===== src/rtl/iter_addsub_pkg.sv =====
// Shared definitions for the iterative chunked adder/subtractor.
package iter_addsub_pkg;

  // Control FSM states; also exported on the debug port.
  typedef enum logic [1:0] {
    ST_IDLE = 2'd0,
    ST_RUN  = 2'd1,
    ST_DONE = 2'd2
  } state_e;

  // Operation select encoding for op_sub.
  localparam logic OP_ADD = 1'b0;
  localparam logic OP_SUB = 1'b1;

  // Chunk counter width: enough bits to index every chunk, never less than 1.
  function automatic int cnt_width(input int n);
    return (n > 1) ? $clog2(n) : 1;
  endfunction

endpackage


===== src/rtl/iter_addsub_chunk_adder.sv =====
// One CHUNK-bit slice of a ripple adder. Also reports the carry into its
// top bit so the caller can form signed overflow on the final slice.
module chunk_adder #(
  parameter int CHUNK = 8
) (
  input  logic [CHUNK-1:0] a,
  input  logic [CHUNK-1:0] b,
  input  logic             cin,
  output logic [CHUNK-1:0] sum,
  output logic             cout,
  output logic             c_msb_in
);

  logic [CHUNK:0] full;

  // Plain binary add with one extra bit for the carry out; the carry into the
  // MSB is recovered from the MSB sum bit and its two operand bits.
  always_comb begin
    full     = {1'b0, a} + {1'b0, b} + {{CHUNK{1'b0}}, cin};
    sum      = full[CHUNK-1:0];
    cout     = full[CHUNK];
    c_msb_in = full[CHUNK-1] ^ a[CHUNK-1] ^ b[CHUNK-1];
  end

endmodule


===== src/rtl/iter_addsub.sv =====
// Iterative add/subtract: processes CHUNK bits per cycle, LSB chunk first,
// through a single shared chunk_adder. Latency is WIDTH/CHUNK cycles from
// accept to result_valid.
//
// Handshakes: a transfer happens on a rising edge where valid and ready are
// both 1. start_ready is high only in IDLE; result_valid is high only in DONE
// and the result/flags stay frozen until result_ready completes the transfer.
module iter_addsub
  import iter_addsub_pkg::*;
#(
  parameter int WIDTH = 32,
  parameter int CHUNK = 8
) (
  input  logic             clk,
  input  logic             rst_n,
  input  logic             start_valid,
  output logic             start_ready,
  input  logic             op_sub,
  input  logic [WIDTH-1:0] input_a,
  input  logic [WIDTH-1:0] input_b,
  output logic [WIDTH-1:0] result,
  output logic             carry_out,
  output logic             overflow,
  output logic             zero,
  output logic             result_valid,
  input  logic             result_ready,
  output logic [1:0]       dbg_state_o
);

  localparam int NCHUNK = WIDTH / CHUNK;
  localparam int CNT_W  = cnt_width(NCHUNK);
  localparam logic [CNT_W-1:0] LAST_CNT   = CNT_W'(NCHUNK - 1);
  localparam logic [WIDTH-1:0] CHUNK_MASK = WIDTH'({CHUNK{1'b1}});

  state_e           state_q, state_d;
  logic [CNT_W-1:0] cnt_q, cnt_d;
  logic             carry_q, carry_d;
  logic [WIDTH-1:0] acc_q, acc_d;
  logic [WIDTH-1:0] a_q, b_q;
  logic             op_q;
  logic [WIDTH-1:0] res_q, res_d;
  logic             cout_q, cout_d;
  logic             ovf_q, ovf_d;
  logic             zero_q, zero_d;

  logic             accept;
  int unsigned      shamt;
  logic [CHUNK-1:0] a_chunk, b_chunk, sum_chunk;
  logic             chunk_cout, chunk_c_msb;

  assign accept = start_valid && (state_q == ST_IDLE);

  // Select the current chunk of each operand; B is inverted for subtract.
  always_comb begin
    shamt   = 32'(cnt_q) * CHUNK;
    a_chunk = CHUNK'(a_q >> shamt);
    b_chunk = (op_q == OP_ADD) ? CHUNK'(b_q >> shamt) : ~CHUNK'(b_q >> shamt);
  end

  chunk_adder #(
    .CHUNK (CHUNK)
  ) u_chunk_adder (
    .a        (a_chunk),
    .b        (b_chunk),
    .cin      (carry_q),
    .sum      (sum_chunk),
    .cout     (chunk_cout),
    .c_msb_in (chunk_c_msb)
  );

  // Next-state and datapath update for the IDLE/RUN/DONE controller.
  always_comb begin
    state_d = state_q;
    cnt_d   = cnt_q;
    carry_d = carry_q;
    acc_d   = acc_q;
    res_d   = res_q;
    cout_d  = cout_q;
    ovf_d   = ovf_q;
    zero_d  = zero_q;
    case (state_q)
      ST_IDLE: begin
        if (accept) begin
          state_d = ST_RUN;
          cnt_d   = '0;
          // Subtract is A + ~B + 1: the +1 enters as carry-in of chunk 0.
          carry_d = (op_sub == OP_SUB);
          acc_d   = '0;
        end
      end
      ST_RUN: begin
        acc_d   = (acc_q & ~(CHUNK_MASK << shamt)) | (WIDTH'(sum_chunk) << shamt);
        carry_d = chunk_cout;
        if (cnt_q == LAST_CNT) begin
          state_d = ST_DONE;
          cnt_d   = '0;
          res_d   = acc_d;
          cout_d  = chunk_cout;
          ovf_d   = chunk_cout ^ chunk_c_msb;
          zero_d  = (acc_d == '0);
        end else begin
          cnt_d = cnt_q + CNT_W'(1);
        end
      end
      ST_DONE: begin
        if (result_ready) begin
          state_d = ST_IDLE;
        end
      end
      default: state_d = ST_IDLE;
    endcase
  end

  // Controller, chunk counter, carry and result registers.
  always_ff @(posedge clk or negedge rst_n) begin
    if (!rst_n) begin
      state_q <= ST_IDLE;
      cnt_q   <= '0;
      carry_q <= 1'b0;
      acc_q   <= '0;
      res_q   <= '0;
      cout_q  <= 1'b0;
      ovf_q   <= 1'b0;
      zero_q  <= 1'b0;
    end else begin
      state_q <= state_d;
      cnt_q   <= cnt_d;
      carry_q <= carry_d;
      acc_q   <= acc_d;
      res_q   <= res_d;
      cout_q  <= cout_d;
      ovf_q   <= ovf_d;
      zero_q  <= zero_d;
    end
  end

  // Operands are captured only at accept so later input changes are ignored.
  always_ff @(posedge clk or negedge rst_n) begin
    if (!rst_n) begin
      a_q  <= '0;
      b_q  <= '0;
      op_q <= 1'b0;
    end else if (accept) begin
      a_q  <= input_a;
      b_q  <= input_b;
      op_q <= op_sub;
    end
  end

  assign start_ready  = (state_q == ST_IDLE);
  assign result_valid = (state_q == ST_DONE);
  assign result       = res_q;
  assign carry_out    = cout_q;
  assign overflow     = ovf_q;
  assign zero         = zero_q;
  assign dbg_state_o  = state_q;

endmodule

===== config.mk =====
export PLATFORM = ihp-sg13g2
export DESIGN_NAME = iter_addsub
export DESIGN_NICKNAME = d
export VERILOG_FILES = /design/src/rtl/iter_addsub_pkg.sv /design/src/rtl/iter_addsub_chunk_adder.sv /design/src/rtl/iter_addsub.sv
export SDC_FILE = /design/constraint.sdc
export NUM_CORES = 1
export LEC_CHECK = 0
export BUFFER_PORTS_ARGS = -buffer_cell sg13g2_buf_2
export CAP_MARGIN = 20
export CORE_UTILIZATION = 57
export CTS_CLUSTER_SIZE = 4
export DETAILED_ROUTE_END_ITERATION = 8
export GPL_ROUTABILITY_DRIVEN = 0
export GPL_TIMING_DRIVEN = 0
export PLACE_DENSITY = 0.82
export SETUP_SLACK_MARGIN = 0.05
export SLEW_MARGIN = 20
export SYNTH_ARGS = -nofsm -noshare
export SYNTH_HDL_FRONTEND = slang
export SYNTH_SLANG_ARGS = --single-unit

===== constraint.sdc =====
create_clock -name clk -period 2.3 [get_ports clk]
set_input_delay 0.23 -clock clk [delete_from_list [all_inputs] [get_ports clk]]
set_output_delay 0.23 -clock clk [all_outputs]
set_load 0.02 [all_outputs]

[Word level (Yosys, flattened, before mapping)]
Cells that the tools add are included.
Storage, ports and cells
  register bits: 137
Operators by class
  reductions and logical operators: 7
  shift operators: 4
  equality and inequality tests: 6
  add/sub/neg operators: 3
  mux-type cells: 12
  bitwise operators: 7
Operators by type and width (count)
  $pmux 32 s2: 1
  $shr 32x5->8: 2
  $and 32x32->32: 1
  $logic_not 32->1: 1
  $mux 32: 1
  $not 32->32: 1
  $or 32x32->32: 1
  $shl 8x5->32: 1
  $shl 8x5->32 const A: 1
  $mux 2: 5
  $add 8x8->9: 1
  $add 9x1->9: 1
  $mux 8: 1
  $not 8->8: 1
  $pmux 2 s3: 1
  $eq 2x2->1 const B: 2
  $ne 2x1->1 const B: 2
  $pmux 2 s2: 1
  $reduce_and 2->1: 2
  $reduce_and 3->1: 1
  $xor 1x1->1: 3
  $add 2x1->2 const B: 1
  $eq 2x1->1 const B: 1
  $logic_not 2->1: 1
  other kinds (5): 5

[Longest topological paths before layout]
Gate-level depths: netlist of the first run.
  word-level depth: 8
  gate-level depth with buffers: 15

[Hierarchy]
Synthesis of the first run repeated with hierarchy kept, for this count alone.
Second synthesis, totals
  cell total of the unflattened synthesis: 524
  area, all modules: 11654.3 um^2
Modules (own cells, without submodules)
  iter_addsub: area an instance 10874.2 um^2, cells each 449, instances 1
  chunk_adder: area an instance 780.1 um^2, cells each 75, instances 1

[Worst setup path before layout of the first run]
OpenSTA, ideal clock, no wires.
  path kind: reg-to-reg
  from: register cnt_q[1]
  to: register zero_q (netlist: zero)
  library setup time: 0.130 ns
  cell stages (with the launch flop): 15
  setup slack: 0.268 ns
  arrival time: 1.903 ns
  period minus slack after synthesis: 2.032 ns
  buffers on the path: 3
  cell sequence: dfrbpq_1 -> buf_16 -> mux4_1 -> xnor2_1 -> o21ai_1 -> nor2_1 -> a221oi_1 -> buf_4 -> a221oi_1 -> o21ai_1 -> o21ai_1 -> buf_2 -> xnor2_1 -> nand4_1 -> o21ai_1
Between the ends
  word-level cells in the longest chain between the ends: 8
Ends and longest elaborated chain
  start: declaration: line iter_addsub.sv:36  | logic [CNT_W-1:0] cnt_q, cnt_d;
  start signal: assignment: line iter_addsub.sv:127  | cnt_q <= cnt_d;
  $shr 32x5->8: line iter_addsub.sv:57  | b_chunk = (op_q == OP_ADD) ? CHUNK'(b_q >> shamt) : ~CHUNK'(b_q >> shamt);
  $not 8->8: line iter_addsub.sv:57
  $mux 8: line iter_addsub.sv:57
  $add 8x8->9: line iter_addsub_chunk_adder.sv:19  | full = {1'b0, a} + {1'b0, b} + {{CHUNK{1'b0}}, cin};
  $add 9x1->9: line iter_addsub_chunk_adder.sv:19
  $shl 8x5->32: line iter_addsub.sv:92  | acc_d = (acc_q & ~(CHUNK_MASK << shamt)) | (WIDTH'(sum_chunk) << shamt);
  $or 32x32->32: line iter_addsub.sv:92
  $logic_not 32->1: line iter_addsub.sv:100  | zero_d = (acc_d == '0);
  end signal: assignment: line iter_addsub.sv:133  | zero_q <= zero_d;
  end: declaration: line iter_addsub.sv:44  | logic zero_q, zero_d;
Parallel ways exist; a longest one is shown, timed or not.
A chain may end at the register's enable or synchronous reset.

[Final worst setup path of the first run]
  from: register cnt_q[1]
  to: register cout_q (netlist: carry_out)
Between the ends
  word-level cells in the longest chain between the ends: 5
Ends and longest elaborated chain
  $shr 32x5->8: line iter_addsub.sv:57
  $not 8->8: line iter_addsub.sv:57
  $mux 8: line iter_addsub.sv:57
  $add 8x8->9: line iter_addsub_chunk_adder.sv:19
  $add 9x1->9: line iter_addsub_chunk_adder.sv:19
  end signal: assignment: line iter_addsub.sv:131  | cout_q <= cout_d;
  end: declaration: line iter_addsub.sv:42  | logic cout_q, cout_d;
Parallel ways exist; a longest one is shown, timed or not.

==> results of run 1 <==
## what timing repair did
action,4_1_cts,5_1_grt
resized for setup,26,8
cloned,0,0
setup buffers,25,14
setup endpoints to repair,61,15
pin swaps,12,16
hold buffers,0,0
## metrics by stage
stage                     setup WS (ps)  std cells
after floorplan                   267.5        561
after global placement           -229.6        668
after detailed placement         -946.0        717
after CTS                         36.25        798
after global routing             -207.4        812
final                            -97.15        812
## routing by layer
layer,vias to the layer above,track usage
Metal2,2592,0.2977
Metal4,7,0.01182
Metal1,2623,-
Metal5,-,0
Metal3,316,0.1676
## cells in the mapped netlist, drive strengths merged
cell | number | area, µm²
dfrbpq | 135 | 6613
mux2 | 90 | 1633
o21ai | 55 | 499.0
nand2 | 44 | 319.3
buf | 34 | 339.3
nor2 | 34 | 246.8
a21oi | 25 | 226.8
a21o | 18 | 228.6
inv | 18 | 97.98
mux4 | 16 | 609.6
xnor2 | 15 | 217.7
nand2b | 12 | 108.9
nor2b | 9 | 81.65
nor4 | 9 | 97.98
nor3 | 7 | 63.50
a22oi | 6 | 65.09
and2 | 6 | 54.43
nand3 | 6 | 54.43
or2 | 6 | 54.43
nand4 | 5 | 54.43
a221oi | 3 | 43.55
and4 | 2 | 29.03
nand3b | 2 | 25.40
or3 | 2 | 25.40
xor2 | 2 | 29.03
## sequential cells by signal, summed over array words and instances (netlist names)
name	cells
zero	1
result	32
op_q	1
a_q	32
overflow	1
cnt_q	2
b_q	32
acc_q	30
carry_q	1
dbg_state_o	2
carry_out	1
## cells by family (layout without fill, tap and decap cells)
kind of cell,count (synthesis),count (layout),synth area share
flops,135,135,0.5596
compound gates,107,107,0.08994
mux,106,106,0.1897
simple gates,144,144,0.1029
xor+xnor,17,17,0.02088
buf+inv,52,303,0.03700
## area by class of cell
cell class                 count  area, µm²  share of cell area
buffer                        34      361.1             0.02368
clock buffer                  49       1504             0.09867
clock inverter                 7      38.10            0.002499
inverter                      18      101.6            0.006665
multi-input combinational    374       4828              0.3167
sequential                   135       6617              0.4341
timing repair buffer         195       1794              0.1177
## worst max-delay path: stages (launching register included)
cell	delay, ps
dfrbpq_2	200
buf_16	80
buf_16	70
mux4_1	250
xnor2_1	160
o21ai_1	170
nor2_1	70
a221oi_1	150
buf_4	150
a221oi_1	80
o21ai_1	140
o21ai_1	130
buf_2	120
buf_4	80
buf_8	70
a21o_1	100
o21ai_1	80
mux2_1	160
## cell usage in the layout, fill, tap and decap left out, types with 3 or more instances in the layout
cell / count
nand4_1: 5
nor2b_1: 9
a22oi_1: 6
dfrbpq_1: 133
or2_1: 6
buf_4: 3
mux4_1: 16
buf_16: 19
nor4_1: 7
buf_1: 98
mux2_1: 90
nor3_1: 6
nor2_1: 30
nor2_2: 4
nand2_1: 44
nand3_1: 6
buf_8: 42
buf_2: 116
xnor2_1: 15
and2_1: 6
a21oi_2: 3
nand2b_1: 12
a21oi_1: 22
a221oi_1: 3
inv_1: 23
o21ai_1: 55
a21o_1: 18
## worst min path at each step
stage                            from                     end  depth (start not counted)
2_1_floorplan   acc_q[10]$_DFFE_PN0P_   acc_q[10]$_DFFE_PN0P_                          2
3_3_place_gp   result[10]$_DFFE_PN0P_  result[10]$_DFFE_PN0P_                          2
3_5_place_dp         zero$_DFFE_PN0P_        zero$_DFFE_PN0P_                          2
5_1_grt                   input_b[16]     b_q[16]$_DFFE_PN0P_                          2
6_report                  input_b[10]     b_q[10]$_DFFE_PN0P_                          2
4_1_cts                    input_b[0]      b_q[0]$_DFFE_PN0P_                          2
==> flow_metrics.tcl, run 1 <==
set metrics [dict create \
    crit_path_max_fanout 8 \
    track_usage 0.1155 \
    wl_um 27080 \
    postLayoutCellArea_mm2 0.01524 \
    vias 5538 \
    cp-startpoint "cnt_q[1]$_DFFE_PN0P_" \
    ant_nets 0 \
    path_clk_slew_ps 30 \
    hp-class "input pin to flop" \
    setup_viol 9 \
    syn_area_per_cell_um2 21.07 \
    reg2reg_to "carry_out$_DFFE_PN0P_" \
    crit_type "flop to flop" \
    fillers 716 \
    required_ps 2540 \
    drt_iter0_drc 331 \
    end_kind "flop" \
    antenna_found_initial 0 \
    fmax_ghz 0.4172 \
    finalCritPeriodShare 1.042 \
    reg2reg_from "cnt_q[1]$_DFFE_PN0P_" \
    syn2layout_area_growth_pct 28.98 \
    status "complete, but fails checks" \
    utilization 0.7595 \
    wl_metal2_um 13910 \
    io_buffers 107 \
    first_global_vias 5594 \
    max_cap_violations 0 \
    core-area_mm2 0.02007 \
    synth_fp_nets 630 \
    clockBufferDepth 3 \
    via_per_inst 6.820 \
    diodes 0 \
    endpoint "carry_out$_DFFE_PN0P_" \
    cts_tree "built" \
    rows 37 \
    period_minus_slack_ps 2397 \
    drv_fanout 1 \
    hold_viol 0 \
    drc 0 \
    grt_pass1_wl_um 41100 \
    r2r.worst_path.cells 17 \
    cts_buffers 49 \
    start_util 0.5888 \
    synth_cell_types 28 \
    arrival_ps 2640 \
    cts_root_buf "buf_8" \
    setup_total_negative_slack_ps -529.6 \
    drtPass1Iterations 4 \
    syn_inst 561 \
    startpoint_type "flop" \
    h-tree-depth 5 \
    ys_seq_area_frac 0.5596 \
    violations "fanout limit, setup timing" \
    ys_warn_count 1 \
    taps 0 \
    tightest_slew_ps 374.3 \
    rsz0062_at_grt "true" \
    synth-seq-cells 135 \
    routedWlPerCell_um 33.35 \
    post_dp_cell_area_mm2 0.01315 \
    slew_headroom 0.8507 \
    hpwl_um 19170 \
    slew_violations 0 \
    nets 876 \
    dr_wl_metal3_um 11030 \
    clock_sinks 135 \
    dieArea_mm2 0.03204 \
    drive_gt1_frac 0.2389 \
    die_width_um 179.0 \
    topRoutingLayerUsed "Metal5" \
    syn-cell-area_mm2 0.01182 \
    setup_slack_ps -97.15 \
    pin_count 108 \
    reg2reg_slack_ps -100 \
    grt-ovfl-total 0 \
    grt_max_degree 17 \
    fp.dieH_um 179.0 \
    hold_slack_ps 44.92 \
    clock_latency_ps 370 \
    fin_skew_ps 12.68 \
    metal4WireLength_um 2107 \
]
Power of run 1 is left out: the tool's default activity adds up to more than one toggle a clock period on the data nets, which glitch-free logic cannot reach.
==> inputs of run 2 (changes only) <==
--- a/config.mk
+++ b/config.mk
@@ -17,4 +17,5 @@
 export SLEW_MARGIN = 20
 export SYNTH_ARGS = -nofsm -noshare
 export SYNTH_HDL_FRONTEND = slang
+export SYNTH_HIERARCHICAL = 1
 export SYNTH_SLANG_ARGS = --single-unit
==> flow_metrics.tcl, run 2 <==
set metrics [dict create \
    status "complete, but fails checks" \
    violations "fanout limit, setup timing" \
    wl_um 24250 \
    setup_total_negative_slack_ps -105.0 \
    setup_viol 1 \
    path_cells "buf_8, buf_16, buf_16, buf_16, mux4_1, xor2_1, buf_2, a22oi_1, nand2_1, a21o_1, buf_8, a21o_1, nand4_1, buf_2, buf_8, or2_1, mux2_1, nor4_2, nand4_1, o21ai_1" \
    synth_fp_nets 593 \
    routedWlPerCell_um 31.09 \
    dp_cells 677 \
    syn2layout_area_growth_pct 30.25 \
    io_buffers 107 \
    start_util 0.5846 \
    grt_max_degree 17 \
    synth_cell_types 32 \
    grt-ovfl-total 0 \
    crit_type "flop to flop" \
    fin_cells 780 \
    ant_nets 0 \
    fp.dieH_um 178 \
    final_common_cell "dfrbpq_1" \
    synth_area_leaders "dfrbpq_1 56%, mux2_1 15%, mux4_1 5.2%" \
    track_usage 0.1045 \
    arrival_ps 2640 \
    path_clk_slew_ps 30 \
    clock_latency_ps 370 \
    hp-start "input_b[28]" \
    core-area_mm2 0.01994 \
    diodes 0 \
    required_ps 2530 \
    rsz0062_at_grt "true" \
    die_width_um 178 \
    ys_warn_count 4 \
    hold_slack_ps 58.17 \
    startpoint_type "flop" \
    end_kind "flop" \
    clockBufferDepth 3 \
    dieArea_mm2 0.03168 \
    ys_seq_area_frac 0.5633 \
    grt_pass1_wl_um 37350 \
    nets 845 \
    final_cell_mix "133 x dfrbpq_1, 121 x buf_2, 99 x mux2_1" \
    slew_headroom 0.8436 \
    tightest_slew_ps 392.2 \
    drtPass1Iterations 4 \
    crit_family "buffers and inverters" \
    antenna_found_initial 0 \
    cts_tree "built" \
    rows 37 \
    fin_skew_ps 8.275 \
    h-tree-depth 5 \
    syn_inst 524 \
    max_cap_violations 0 \
    vias 5053 \
    drt_iter0_drc 340 \
    synth_area_leader_cell "dfrbpq_1" \
    crit_path_max_fanout 8 \
    cts_buffers 49 \
    yosysMostFrequentCell "dfrbpq_1" \
    synthFlopType "dfrbpq_1" \
    syn-cell-area_mm2 0.01166 \
    clock_sinks 134 \
    drv_fanout 1 \
    cp-startpoint "cnt_q[0]$_DFFE_PN0P_" \
    synth-seq-cells 134 \
    slowest_stage "dfrbpq_2" \
    synthTopCellsByCount "134 x dfrbpq_1, 99 x mux2_1, 37 x inv_1" \
    synth_top_area_share 0.5633 \
    hold_viol 0 \
    period_minus_slack_ps 2405 \
    crit_buf_inv 8 \
    finalCritPeriodShare 1.046 \
    syn_area_per_cell_um2 22.24 \
    reg2reg_from "cnt_q[0]$_DFFE_PN0P_" \
    first_global_vias 5218 \
    fmax_ghz 0.4158 \
    drc 0 \
    postLayoutCellArea_mm2 0.01518 \
    via_per_inst 6.478 \
    post_dp_cell_area_mm2 0.01296 \
    hpwl_um 17350 \
    setup_slack_ps -105.0 \
    slew_violations 0 \
    taps 0 \
    hp-class "input pin to flop" \
    cts_root_buf "buf_8" \
    drive_gt1_frac 0.2705 \
    pin_count 108 \
    max_stage_delay_ps 210 \
]
[run 2: cells by family (layout without fill, tap and decap cells)]
| group | after synthesis | after routing | synth area share |
|---|---|---|---|
| xor gates and xnor gates | 23 | 23 | 0.02865 |
| DFF | 134 | 134 | 0.5633 |
| buffers and inverters | 75 | 331 | 0.05682 |
| AOI/OAI and AO/OA | 79 | 79 | 0.07025 |
| and+or+nand+nor | 98 | 98 | 0.07457 |
| muxes | 115 | 115 | 0.2064 |
[run 2: stage by stage]
stage / util / setup WS, ps
final: 0.7614 / -105.0
after floorplan: - / 89.78
after global routing: 0.7614 / -265.1
after CTS: 0.7530 / -57.94
after global placement: 0.6333 / -146.9
after detailed placement: 0.6500 / -1049
[run 2: path summary, 6_finish.rpt]
| check | end | slack (ps) | depth (start not counted) |
|---|---|---|---|
| setup / recovery | zero$_DFFE_PN0P_ | -110 | 20 |
| hold / removal | b_q[28]$_DFFE_PN0P_ | 60 | 2 |
| setup reg to reg | zero$_DFFE_PN0P_ | -110 | 20 |
| hold reg to reg | zero$_DFFE_PN0P_ | 290 | 2 |
| max in group asynchronous | b_q[14]$_DFFE_PN0P_ | 1430 | 5 |
| min in group asynchronous | overflow$_DFFE_PN0P_ | 220 | 2 |
[run 2: repair_timing]
action                                  4_1_cts  5_1_grt
gates resized for setup                      37        7
setup buffers                                36       16
endpoints found under the setup margin       41        4
hold buffers                                  0        0
pin swaps                                    12       13
hold endpoints to repair                      0        0
[run 2: per-layer routing]
metal   vias to the layer above  global-route usage  routed length [µm]
Metal5                        -                   0                  14
Metal4                        4            0.004426                1411
Metal3                      213              0.1548               10110
Metal2                     2331              0.2720               12720
Metal1                     2505                   -                   -
[run 2: area by class of cell]
type	count	area [µm²]
Buffer	37	542.5
Clock buffer	49	1504
Clock inverter	6	32.66
Fill cell	716	4757
Inverter	37	201.4
Multi-Input combinational cell	315	4463
Sequential cell	134	6566
Timing Repair Buffer	202	1871
[run 2: worst register-to-register path, stage delays in order, from the launching register on]
cell and delay (ps):
dfrbpq_2 210, buf_8 90, buf_16 80, buf_16 70
buf_16 70, mux4_1 140, xor2_1 160, buf_2 120
a22oi_1 100, nand2_1 60, a21o_1 130, buf_8 90
a21o_1 100, nand4_1 90, buf_2 110, buf_8 80
or2_1 100, mux2_1 130, nor4_2 120, nand4_1 120
o21ai_1 100
Power of run 2 is left out for the same reason.
==> inputs of run 3 (changes only) <==
--- a/config.mk
+++ b/config.mk
@@ -7,12 +7,11 @@
 export LEC_CHECK = 0
 export BUFFER_PORTS_ARGS = -buffer_cell sg13g2_buf_2
 export CAP_MARGIN = 20
-export CORE_UTILIZATION = 57
+export CORE_UTILIZATION = 45
 export CTS_CLUSTER_SIZE = 4
 export DETAILED_ROUTE_END_ITERATION = 8
 export GPL_ROUTABILITY_DRIVEN = 0
-export GPL_TIMING_DRIVEN = 0
-export PLACE_DENSITY = 0.82
+export PLACE_DENSITY = 0.67
 export SETUP_SLACK_MARGIN = 0.05
 export SLEW_MARGIN = 20
 export SYNTH_ARGS = -nofsm -noshare
==> flow_metrics.tcl, run 3 (synthesized netlist as in run 2, its figures left out) <==
set metrics [dict create \
    status "complete, but fails checks" \
    violations "fanout limit" \
    path_cells "buf_8, mux4_1, xor2_1, a22oi_1, nand2_1, a21o_2, a21oi_1, xnor2_1, nor4_2, nand2_2, nor4_2, nand4_1, o21ai_1" \
    drive_gt1_frac 0.2402 \
    grt_pass1_wl_um 33950 \
    fp.dieH_um 195.9 \
    first_global_vias 4783 \
    setup_viol 0 \
    clockBufferDepth 3 \
    cts_hold_buf 0 \
    finalCritPeriodShare 0.9286 \
    crit_path_max_fanout 7 \
    h-tree-depth 5 \
    routedWlPerCell_um 30.13 \
    antenna_found_initial 0 \
    cts_tree "built" \
    taps 0 \
    grt-ovfl-total 0 \
    hold_viol 0 \
    die_width_um 195.9 \
    cts_root_buf "buf_8" \
    fin_skew_ps 6.738 \
    setup_total_negative_slack_ps 0 \
    core-area_mm2 0.02545 \
    slew_headroom 0.8726 \
    grt_max_degree 17 \
    end_kind "flop" \
    slew_violations 0 \
    syn2layout_area_growth_pct 23.74 \
    fin_cells 737 \
    diodes 0 \
    ant_nets 0 \
    clock_sinks 134 \
    drt_iter0_drc 278 \
    track_usage 0.07757 \
    hpwl_um 17210 \
    vias 4670 \
    hp-class "input pin to flop" \
    pin_count 108 \
    drv_fanout 1 \
    crit_type "flop to flop" \
    max_cap_violations 0 \
    rows 42 \
    dp_cells 664 \
    required_ps 2530 \
    hold_depth 2 \
    regArea_mm2 0.006565 \
    clock_latency_ps 360 \
    io_buffers 107 \
    final_common_cell "dfrbpq_1" \
    max_stage_delay_ps 240 \
    postLayoutCellArea_mm2 0.01442 \
    arrival_ps 2360 \
    multi_input_area_mm2 0.004453 \
    fillers 1259 \
    fmax_ghz 0.4682 \
    nets 802 \
    r2r.worst_path.cells 13 \
    final_cell_mix "134 x dfrbpq_1, 114 x buf_2, 99 x mux2_1" \
    startpoint_type "flop" \
    post_dp_cell_area_mm2 0.01272 \
    period_minus_slack_ps 2136 \
    slowest_stage "mux4_1" \
    cts_buffers 49 \
    path_clk_slew_ps 30 \
    rsz0062_at_grt "false" \
    via_per_inst 6.336 \
    drc 0 \
    drtPass1Iterations 4 \
    start_util 0.4579 \
    tightest_slew_ps 319.4 \
    dieArea_mm2 0.03839 \
    timing.critical_path.mode_cell "nor4_2" \
    wl_um 22200 \
]
run 3: cell types whose count changed in the layout (fill, tap and decap cells not counted), moves of 6 or more:
| cell | previous run | this run |
|---|---|---|
| buf_16 | 22 | 16 |
| buf_1 | 89 | 78 |
| buf_2 | 121 | 114 |
| buf_4 | 16 | 3 |
| buf_8 | 40 | 34 |
run 3: final cells by class:
cell class                      instances  share of cell area
Timing Repair Buffer                  196              0.1156
Inverter                               37             0.01396
Clock inverter                          6            0.002264
Sequential cell                       134              0.4552
Clock buffer                           49              0.1043
Multi-Input combinational cell        315              0.3087
run 3: final timing paths:
check                                      startpoint                     end  slack, ps
worst max-delay path             cnt_q[1]$_DFFE_PN0P_        zero$_DFFE_PN0P_        160
worst min-delay path                       input_a[3]      a_q[3]$_DFFE_PN0P_         60
worst max register to register   cnt_q[1]$_DFFE_PN0P_        zero$_DFFE_PN0P_        160
worst min register to register  acc_q[26]$_DFFE_PN0P_   acc_q[26]$_DFFE_PN0P_        300
max in group asynchronous                       rst_n  result[21]$_DFFE_PN0P_       1490
min in group asynchronous                       rst_n     b_q[13]$_DFFE_PN0P_         90
run 3: worst max-delay path: cells and delay by family, from the launching register on:
family	cells	cell delay (ps)
compound gates	4	570
buf+inv	1	120
simple gates	5	580
flops	1	220
mux	1	240
xor+xnor	2	280
run 3: what timing repair did:
action / CTS / global route
pin swaps: 1 / 6
setup endpoints to repair: 1 / 1
resized for setup: 0 / 7
setup buffers: 3 / 15
endpoints found under the hold margin: 0 / 0
run 3: metrics by stage:
step                      utilization  setup slack [ps]  hold slack [ps]
after global routing           0.5667             44.12            26.49
after CTS                      0.5609             65.90            33.92
after global placement         0.4996             89.80            297.6
after floorplan                     -             89.78            278.7
final                          0.5667             164.3            61.81
after detailed placement       0.4996             18.69            298.7
run 3: layer usage:
layer	vias to the layer above	wire (µm)	global-route usage
Metal3	142	10140	0.1264
Metal4	2	746	0.0005774
Metal5	-	7	0
Metal1	2405	-	-
Metal2	2121	11310	0.1901
Power of run 3 is left out for the same reason.
